==> src/rtl/bus_xfer_pkg.sv <==
// Shared encodings for the tristate-bus transfer controller: opcodes, FSM states
// and the agent-index width helper.
package bus_xfer_pkg;

   localparam logic [1:0] OP_MOV = 2'b00;
   localparam logic [1:0] OP_LDI = 2'b01;
   localparam logic [1:0] OP_CLR = 2'b10;
   localparam logic [1:0] OP_NOP = 2'b11;

   typedef enum logic [2:0] {
      ST_IDLE,
      ST_DRIVE,
      ST_LATCH,
      ST_IMM,
      ST_CLR,
      ST_TURN
   } state_t;

   // Index width for n agents; never narrower than one bit.
   function automatic int idx_w(input int n);
      return (n <= 2) ? 1 : $clog2(n);
   endfunction

endpackage

==> src/rtl/onehot_dec.sv <==
// Index to one-hot decoder with enable; an out-of-range index yields all zeros.
module onehot_dec #(
   parameter int N  = 4,
   parameter int AW = 2
) (
   input  logic [AW-1:0] idx,
   input  logic          en,
   output logic [N-1:0]  onehot
);

   always_comb begin
      onehot = '0;
      for (int i = 0; i < N; i++) begin
         if (en && (idx == AW'(i))) onehot[i] = 1'b1;
      end
   end

endmodule

==> src/rtl/bus_xfer_ctrl.sv <==
// Bus transfer initiator: accepts one MOV/LDI/CLR/NOP command at a time and
// sequences the registered drive/load/clear strobes with a turnaround cycle.
module bus_xfer_ctrl
   import bus_xfer_pkg::*;
#(
   parameter  int N_AGENTS = 4,
   parameter  int DW       = 4,
   localparam int AW       = idx_w(N_AGENTS)
) (
   input  logic                clk,
   input  logic                grst,
   input  logic                req_valid,
   output logic                req_ready,
   input  logic [1:0]          req_op,
   input  logic [AW-1:0]       req_src,
   input  logic [AW-1:0]       req_dst,
   output logic [N_AGENTS-1:0] ws,
   output logic [N_AGENTS-1:0] rs_bus,
   output logic [N_AGENTS-1:0] rs_imm,
   output logic [N_AGENTS-1:0] lrst,
   input  logic [DW-1:0]       bus,
   output logic [DW-1:0]       xfer_data,
   output logic                done,
   output logic                err
);

   state_t        state;
   logic [AW-1:0] src_q;
   logic [AW-1:0] dst_q;

   logic          accept;
   logic          src_ok;
   logic          dst_ok;
   logic          mov_ok;
   logic          cmd_err;
   logic [AW-1:0] ws_idx;
   logic          ws_en;
   logic          rs_bus_en;
   logic          rs_imm_en;
   logic          lrst_en;

   logic [N_AGENTS-1:0] ws_nx;
   logic [N_AGENTS-1:0] rs_bus_nx;
   logic [N_AGENTS-1:0] rs_imm_nx;
   logic [N_AGENTS-1:0] lrst_nx;

   function automatic logic in_range(input logic [AW-1:0] idx);
      return int'(idx) < N_AGENTS;
   endfunction

   assign accept  = req_valid && req_ready && (state == ST_IDLE);
   assign src_ok  = in_range(req_src);
   assign dst_ok  = in_range(req_dst);
   assign mov_ok  = (req_op == OP_MOV) && src_ok && dst_ok && (req_src != req_dst);
   assign cmd_err = ((req_op == OP_MOV) && !mov_ok) ||
                    (((req_op == OP_LDI) || (req_op == OP_CLR)) && !dst_ok);

   // Strobes are decoded one cycle ahead and registered, so each enable below
   // describes what the outputs must show in the state being entered.
   assign ws_idx    = (state == ST_IDLE) ? req_src : src_q;
   assign ws_en     = (accept && mov_ok) || (state == ST_DRIVE);
   assign rs_bus_en = (state == ST_DRIVE);
   assign rs_imm_en = accept && (req_op == OP_LDI) && dst_ok;
   assign lrst_en   = accept && (req_op == OP_CLR) && dst_ok;

   onehot_dec #(.N(N_AGENTS), .AW(AW)) u_dec_ws (
      .idx    (ws_idx),
      .en     (ws_en),
      .onehot (ws_nx)
   );

   onehot_dec #(.N(N_AGENTS), .AW(AW)) u_dec_rs_bus (
      .idx    (dst_q),
      .en     (rs_bus_en),
      .onehot (rs_bus_nx)
   );

   onehot_dec #(.N(N_AGENTS), .AW(AW)) u_dec_rs_imm (
      .idx    (req_dst),
      .en     (rs_imm_en),
      .onehot (rs_imm_nx)
   );

   onehot_dec #(.N(N_AGENTS), .AW(AW)) u_dec_lrst (
      .idx    (req_dst),
      .en     (lrst_en),
      .onehot (lrst_nx)
   );

   always_ff @(posedge clk) begin
      if (grst) begin
         state     <= ST_IDLE;
         req_ready <= 1'b1;
         src_q     <= '0;
         dst_q     <= '0;
         ws        <= '0;
         rs_bus    <= '0;
         rs_imm    <= '0;
         lrst      <= '0;
         xfer_data <= '0;
         done      <= 1'b0;
         err       <= 1'b0;
      end else begin
         ws     <= ws_nx;
         rs_bus <= rs_bus_nx;
         rs_imm <= rs_imm_nx;
         lrst   <= lrst_nx;
         done   <= 1'b0;
         err    <= 1'b0;
         case (state)
            ST_IDLE: begin
               if (accept) begin
                  src_q     <= req_src;
                  dst_q     <= req_dst;
                  req_ready <= 1'b0;
                  if (cmd_err) begin
                     state <= ST_TURN;
                     done  <= 1'b1;
                     err   <= 1'b1;
                  end else begin
                     case (req_op)
                        OP_MOV:  state <= ST_DRIVE;
                        OP_LDI:  state <= ST_IMM;
                        OP_CLR:  state <= ST_CLR;
                        default: begin
                           state <= ST_TURN;
                           done  <= 1'b1;
                        end
                     endcase
                  end
               end
            end
            ST_DRIVE: state <= ST_LATCH;
            ST_LATCH: begin
               // Source has driven for a full cycle; capture alongside the destination.
               xfer_data <= bus;
               state     <= ST_TURN;
               done      <= 1'b1;
            end
            ST_IMM, ST_CLR: begin
               state <= ST_TURN;
               done  <= 1'b1;
            end
            ST_TURN: begin
               state     <= ST_IDLE;
               req_ready <= 1'b1;
            end
            default: begin
               state     <= ST_IDLE;
               req_ready <= 1'b1;
            end
         endcase
      end
   end

endmodule

==> config.mk <==
export PLATFORM = ihp-sg13g2
export DESIGN_NAME = bus_xfer_ctrl
export DESIGN_NICKNAME = d
export VERILOG_FILES = /design/src/rtl/bus_xfer_pkg.sv /design/src/rtl/onehot_dec.sv /design/src/rtl/bus_xfer_ctrl.sv
export SDC_FILE = /design/constraint.sdc
export NUM_CORES = 1
export LEC_CHECK = 0
export BUFFER_PORTS_ARGS = -buffer_cell sg13g2_buf_2
export CORE_MARGIN = 30
export CORE_UTILIZATION = 50
export DETAILED_ROUTE_END_ITERATION = 8
export PLACE_DENSITY = 0.77
export REMOVE_ABC_BUFFERS = 1
export SETUP_SLACK_MARGIN = 0.15
export SYNTH_ARGS = -nofsm -noshare
export SYNTH_HDL_FRONTEND = slang
export SYNTH_HIERARCHICAL = 1
export SYNTH_SLANG_ARGS = --single-unit
==> constraint.sdc <==
create_clock -name clk -period 1.5 [get_ports clk]
set_input_delay 0.375 -clock clk [delete_from_list [all_inputs] [get_ports clk]]
set_output_delay 0.375 -clock clk [all_outputs]
set_load 0.01 [all_outputs]
==> summary.md, run 1 <==
| Metric | Value |
|---|---|
| Crit Path Max Fanout | `4` |
| Initial DRT Pass Iterations | `4` |
| GR Util Metal2 | `roughly a tenth` |
| I/O Buffers | `35` |
| Unrepaired setup endpoints after global routing | `no` |
| Min Tclk post-route | `~1.2 ns` |
| Die ar. | `approximately 18000 µm²` |
| Global route hottest layer | `Metal2` |
| Rel. slew slack | `between 80% and 90%` |
| Well tap count | `0` |
| Syn_area_per_cell | `18.4 µm²` |
| Power per cell area | `between 500 and 600 nW/µm²` |
| Core Area | `approximately 5200 µm²` |
| # placed instances | `214` |
| Die Width | `133 µm` |
| Int Power | `roughly 1.5 mW` |
| Final period utilization | `between 70% and 80%` |
| DR vias/cell | `roughly 4.9` |
| Commonest non-fill, non-tap cell in the layout | `buf_2` |
| Worst path slowest cell | `or4_1` |
| Final #Nets | `about 240` |
| Final setup violation count | `0` |
| Worst setup SP type | `flip-flop` |
| ANT cells | `0` |
| Per-cell routed wire length | `roughly 20 µm` |
| Routed WL | `roughly 4600 µm` |
| Status | `completed` |
| Max Clock Skew | `roughly 0.0019 ns` |
| CP required | `between 1.5 and 2 ns` |
| Final Hold Fails | `0` |
| Share of power burned in registers | `a little under two thirds` |
| # rows | `19` |
| Final Total Pwr | `approximately 1.8 mW` |
| Count of max-cap constraint violations | `0` |
| Worst Path Arrival | `1.26 ns` |
| P_sw | `approximately 360 µW` |
| Initial antenna violation count | `0` |
| HPWL Detailed | `3800 µm` |
| ANT nets after route | `0` |
| Worst Path Buf+Inv | `0` |
| Worst-path clk slew | `around 0.040 ns` |
| Clock Latency Late Sink | `roughly 0.22 ns` |
| Synth cell types | `27` |
| Largest net degree at the start of global routing | `9` |
| Synthesis warning total | `7` |
| VDD IR max | `roughly 8.9 mV` |
| Routability cong. | `approximately 0.55` |
| Clk pwr share | `a little over a fifth` |
| Sw Ratio | `roughly a fifth` |
| Register area share after synthesis | `a little over half` |
| # IOs | `36` |
| Share of layout cells above drive strength 1 | `around a third` |
| CTS Buffer Depth | `2` |
| Clock root buffer | `buf_4` |
| Combinational fraction of design power | `14.6%` |
| Area Overhead vs Synth | `23.4%` |
| GR Layer Usage Metal3 | `about 6.2%` |
| GRT Util Overall | `under 10%` |
| Initial drt markers | `30` |
| Number of hold buffers added after cts | `0` |
| Cell count after synthesis | `between 100 and 150` |
| Die height | `between 100 and 150 µm` |
| TNS Setup | `0 ns` |
| Non-filler cells, final | `around 230` |
| Via count | `about 1100` |
| H-tree levels | `3` |
| GR Layer Usage Metal4 | `0%` |
| CP peak stage delay | `0.23 ns` |
| Leak Pwr | `between 100 and 150 nW` |
| Post-CTS Setup Bufs | `0` |
| Global-route wire length before repair | `just over 7000 µm` |
| Vias in the first global route | `1173` |
| Residual DRC | `0` |
| PostCTS Resize Cnt | `0` |
| Setup CP Type | `flip-flop to flip-flop` |
| Worst hold margin | `about 0.3 ns` |
| CTS buffer count | `9` |
| Critical Path End Type | `flip-flop` |
| Commonest cells after routing, fill and taps aside | `buf_2, dfrbpq_1, tiehi` |
| Flops & latches, synth | `30` |
| Worst Tran Pin Value | `about 0.29 ns` |
| Clk sinks | `30` |
| Fin. max-slew vios | `0` |
| Area post-placement | `around 3200 µm²` |
| GR Overflow Total | `0` |
| Max-fanout violation count | `0` |
| Post-Layout Inst Area | `~3300 µm²` |
| Worst Hold Class | `flip-flop to flip-flop` |
| Initial Utilization | `between 50% and 60%` |
| Fmax | `approximately 850 MHz` |
| Mapped Area | `2690 µm²` |
| Cell family with most CP delay | `simple AND/OR/NAND/NOR gates` |
| Reg2Reg Setup Slack | `around 0.33 ns` |
| Cells along the critical path | `nand2_1 > or4_1 > nor4_2 > or2_1 > nand2_2 > nor2_2 > nor2b_1` |
| CTS tree | `built` |
[cells in the mapped netlist, drive strengths merged]
master	n	area, µm²
a21o	1	12.7
a21oi	13	118
buf	7	120
dfrbpq	30	1470
inv	13	99.8
mux2	3	56.2
nand2	18	145
nand2b	4	36.3
nor2	13	123
nor2b	16	145
nor3	17	220
nor4	3	54.4
o21ai	2	18.1
or2	1	9.07
or4	2	29.0
tiehi	1	7.26
xor2	2	29.0
[final timing paths]
path | from | end | cells past startpoint
max | req_ready | ws[3] | 7
min | src_q[1] | src_q[1] | 2
max reg2reg | req_ready | ws[3] | 7
min reg2reg | src_q[1] | src_q[1] | 2
[state kept, by name (all words and copies together) (netlist names)]
name / count
done: 1
dst_q: 2
err: 1
lrst: 4
req_ready: 1
rs_bus: 4
rs_imm: 4
src_q: 2
state: 3
ws: 4
xfer_data: 4
[layout make-up]
| class | instances | area [µm²] |
|---|---|---|
| fillers | 283 | 1920 |
| flip-flops and latches | 30 | 1470 |
| multi-input cells | 95 | 996 |
| repair buffers | 46 | 397 |
| tie cells | 30 | 218 |
| clock buffers | 9 | 131 |
| inverters | 13 | 99.8 |
| clock inverters | 2 | 10.9 |
[per-layer routing]
layer / part of all wire, % / routed length [µm] / vias up
Metal3: 41 / 1890 / 5
Metal4: 0.35 / 16 / 0
Metal5: 0 / 0 / -
Metal2: 58 / 2680 / 468
Metal1: - / - / 629
[tightest hold or removal path, stage by stage (launching register included)]
cell	delay, ns
dfrbpq_1	0.18
nand2_1	0.03
a21oi_1	0.05
[power by group through the flow]
stage / Clock, mW / Combinational [mW] / Sequential, mW
after floorplan: 0 / 0.165 / 1.20
after global placement: 0 / 0.260 / 1.18
after detailed placement: 0 / 0.270 / 1.19
after CTS: 0.414 / 0.270 / 1.18
after global routing: 0.451 / 0.297 / 1.18
final: 0.399 / 0.269 / 1.18
[cells by family after synthesis]
kind of cell	after synthesis	synth area share [%]
AND/OR/NAND/NOR	74	28.3
other	1	0.270
flip-flops	30	54.6
multiplexers	3	2.09
AO/OA/AOI/OAI	16	5.53
buffers and inverters	20	8.15
XOR/XNOR	2	1.08
[per-stage QoR]
stage | setup WS (ns) | util (%)
6_report | 0.325 | 63.4
5_1_grt | 0.224 | 63.4
4_1_cts | 0.312 | 63.4
3_5_place_dp | 0.110 | 60.7
3_3_place_gp | 0.153 | 60.7
2_1_floorplan | 0.211 | -
Power figures use the tool's default switching activity.
==> inputs of run 2 (changes only) <==
==> constraint.sdc (replaced) <==
create_clock -name clk -period 1.1 [get_ports clk]
set_input_delay 0.275 -clock clk [delete_from_list [all_inputs] [get_ports clk]]
set_output_delay 0.275 -clock clk [all_outputs]
set_load 0.01 [all_outputs]
==> run 2 against run 1 <==
Sequential share of layout area decreased by 3.0 points. Worst setup slack got worse by 0.29 ns. Non-clock buffer count increased by 17. Combinational power increased by 80%. Clock power increased by 39%. Sequential power increased by 36%. Flip-flop and latch count unchanged. Global-route usage increased by 0.11 points.
==> summary.md, run 2 (synthesized netlist as in run 1, its figures left out) <==
| Metric | Value |
|---|---|
| Status | `completed` |
| Final #Nets | `255` |
| Worst setup SP type | `flip-flop` |
| Global-route wire length before repair | `7390 µm` |
| Worst-path clk slew | `around 0.040 ns` |
| Min Tclk post-route | `around 1.1 ns` |
| Max-fanout violation count | `0` |
| TNS Setup | `0 ns` |
| Clock root buffer | `buf_4` |
| DR vias/cell | `approximately 4.8` |
| Combinational fraction of design power | `18.3%` |
| GR Overflow Total | `0` |
| Rel. slew slack | `92.0%` |
| Clk sinks | `30` |
| Leak Pwr | `126 nW` |
| Count of max-cap constraint violations | `0` |
| Initial antenna violation count | `0` |
| CTS tree | `built` |
| Final Hold Fails | `0` |
| Worst Tran Pin Value | `between 0.2 and 0.25 ns` |
| Layout fillers | `around 250` |
| Routability cong. | `roughly 0.55` |
| Via count | `~1200` |
| CTS buffer count | `9` |
| Fmax | `941 MHz` |
| Commonest non-fill, non-tap cell in the layout | `buf_2` |
| Clk pwr share | `around a fifth` |
| ANT nets after route | `0` |
| Number of hold buffers added after cts | `0` |
| Critical Path End Type | `flip-flop` |
| Core Area | `5240 µm²` |
| ANT cells | `0` |
| GRT Util Overall | `roughly 3.9%` |
| FF-to-FF path depth | `8` |
| Fin. max-slew vios | `0` |
| Largest net degree at the start of global routing | `9` |
| Vias in the first global route | `1162` |
| Max Clock Skew | `about 0.0040 ns` |
| Setup CP Type | `flip-flop to flip-flop` |
| Area Overhead vs Synth | `32.9%` |
| Die height | `133 µm` |
| Residual DRC | `0` |
| Clock Latency Late Sink | `roughly 0.21 ns` |
| Commonest cells after routing, fill and taps aside | `buf_2, tiehi, dfrbpq_1` |
| Final setup violation count | `0` |
| Worst path slowest cell | `dfrbpq_2` |
| # IOs | `36` |
| Worst Hold Class | `primary input to flip-flop` |
| VDD IR max | `between 7 and 8 mV` |
| CTS Buffer Depth | `2` |
| Share of power burned in registers | `between 60% and 70%` |
| Cells along the critical path | `nand2_2 > or4_1 > buf_2 > nor3_2 > buf_2 > inv_4 > nor3_2 > nor2b_2` |
| P_sw | `about 530 µW` |
| Hold path cells | `3` |
| Per-cell routed wire length | `21.1 µm` |
| I/O Buffers | `35` |
| Sw Ratio | `between 20% and 30%` |
| Initial Utilization | `around half` |
| HPWL Detailed | `4010 µm` |
| Crit Path Max Fanout | `3` |
| Initial drt markers | `slightly below 60` |
| Int Power | `2.11 mW` |
| Power per cell area | `between 700 and 800 nW/µm²` |
| Initial DRT Pass Iterations | `4` |
| Die Width | `between 100 and 150 µm` |
| # rows | `19` |
| Utilization after layout | `68.3%` |
| CP peak stage delay | `0.19 ns` |
| Routed WL | `slightly above 5000 µm` |
| CP required | `about 1.2 ns` |
| Die ar. | `17800 µm²` |
| Unrepaired setup endpoints after global routing | `yes` |
| Worst Path Arrival | `between 1 and 1.5 ns` |
| Final period utilization | `96.6%` |
| Well tap count | `0` |
| Share of layout cells above drive strength 1 | `43.0%` |
| H-tree levels | `3` |
==> run 2: cell types whose count changed in the layout (fill, tap and decap cells not counted), moves of 2 or more <==
cell / delta
a21oi_1: -3
a21oi_2: +3
buf_1: +5
buf_2: +9
buf_8: +3
dfrbpq_1: -3
dfrbpq_2: +3
nand2_1: -4
nand2_2: +4
nor2b_1: -2
nor2b_2: +2
nor3_1: -3
nor3_2: +3
==> run 2: critical path: cells and delay by family (launching register included) <==
kind / cells / cell delay, ns
buffers and inverters: 3 / 0.24
AND/OR/NAND/NOR: 5 / 0.50
flip-flops: 1 / 0.19
==> run 2: final timing paths <==
check	start	to	slack (ns)
max	req_ready	lrst[0]	0.04
min	bus[0]	xfer_data[0]	0.23
max reg2reg	req_ready	lrst[0]	0.04
min reg2reg	xfer_data[0]	xfer_data[0]	0.31
==> run 2: power groups by stage <==
stage	logic, mW	clock network, mW	registers (mW)
2_1_floorplan	0.225	0	1.63
3_3_place_gp	0.380	0	1.61
3_5_place_dp	0.395	0	1.62
4_1_cts	0.434	0.581	1.60
5_1_grt	0.523	0.619	1.61
6_report	0.483	0.556	1.60
==> run 2: through the flow <==
| step | total power, mW | std cells | instance area (µm²) | hold slack [ns] | setup WS, ns |
|---|---|---|---|---|---|
| final | 2.64 | 242 | 3580 | 0.231 | 0.0372 |
| after global routing | 2.75 | 242 | 3580 | 0.216 | -0.0220 |
| after CTS | 2.62 | 239 | 3500 | 0.220 | 0.0282 |
| after detailed placement | 2.01 | 224 | 3260 | 0.297 | -0.158 |
| after global placement | 1.99 | 224 | 3260 | 0.291 | -0.122 |
| after floorplan | 1.86 | 168 | 2780 | 0.271 | -0.0894 |
==> run 2: area by class of cell <==
| class | count | area, µm² | area share, % |
|---|---|---|---|
| clock inverters | 2 | 10.9 | 0.304 |
| multi-input cells | 95 | 1060 | 29.6 |
| flip-flops and latches | 30 | 1480 | 41.2 |
| tie cells | 30 | 218 | 6.09 |
| clock buffers | 9 | 131 | 3.65 |
| repair buffers | 63 | 586 | 16.4 |
| inverters | 13 | 99.8 | 2.79 |
==> run 2: routing by layer <==
layer / routed length, µm / global-route usage (%) / part of all wire (%)
Metal3: 1930 / 5.83 / 38
Metal4: 96 / 0 / 1.9
Metal5: 0 / 0 / 0
Metal2: 3090 / 10.5 / 60
==> run 2: what timing repair did <==
action	4_1_cts	5_1_grt
endpoints found under the setup margin	27	28
setup buffers	4	3
pin swaps	5	8
gates resized for setup	15	12
hold endpoints to repair	0	0
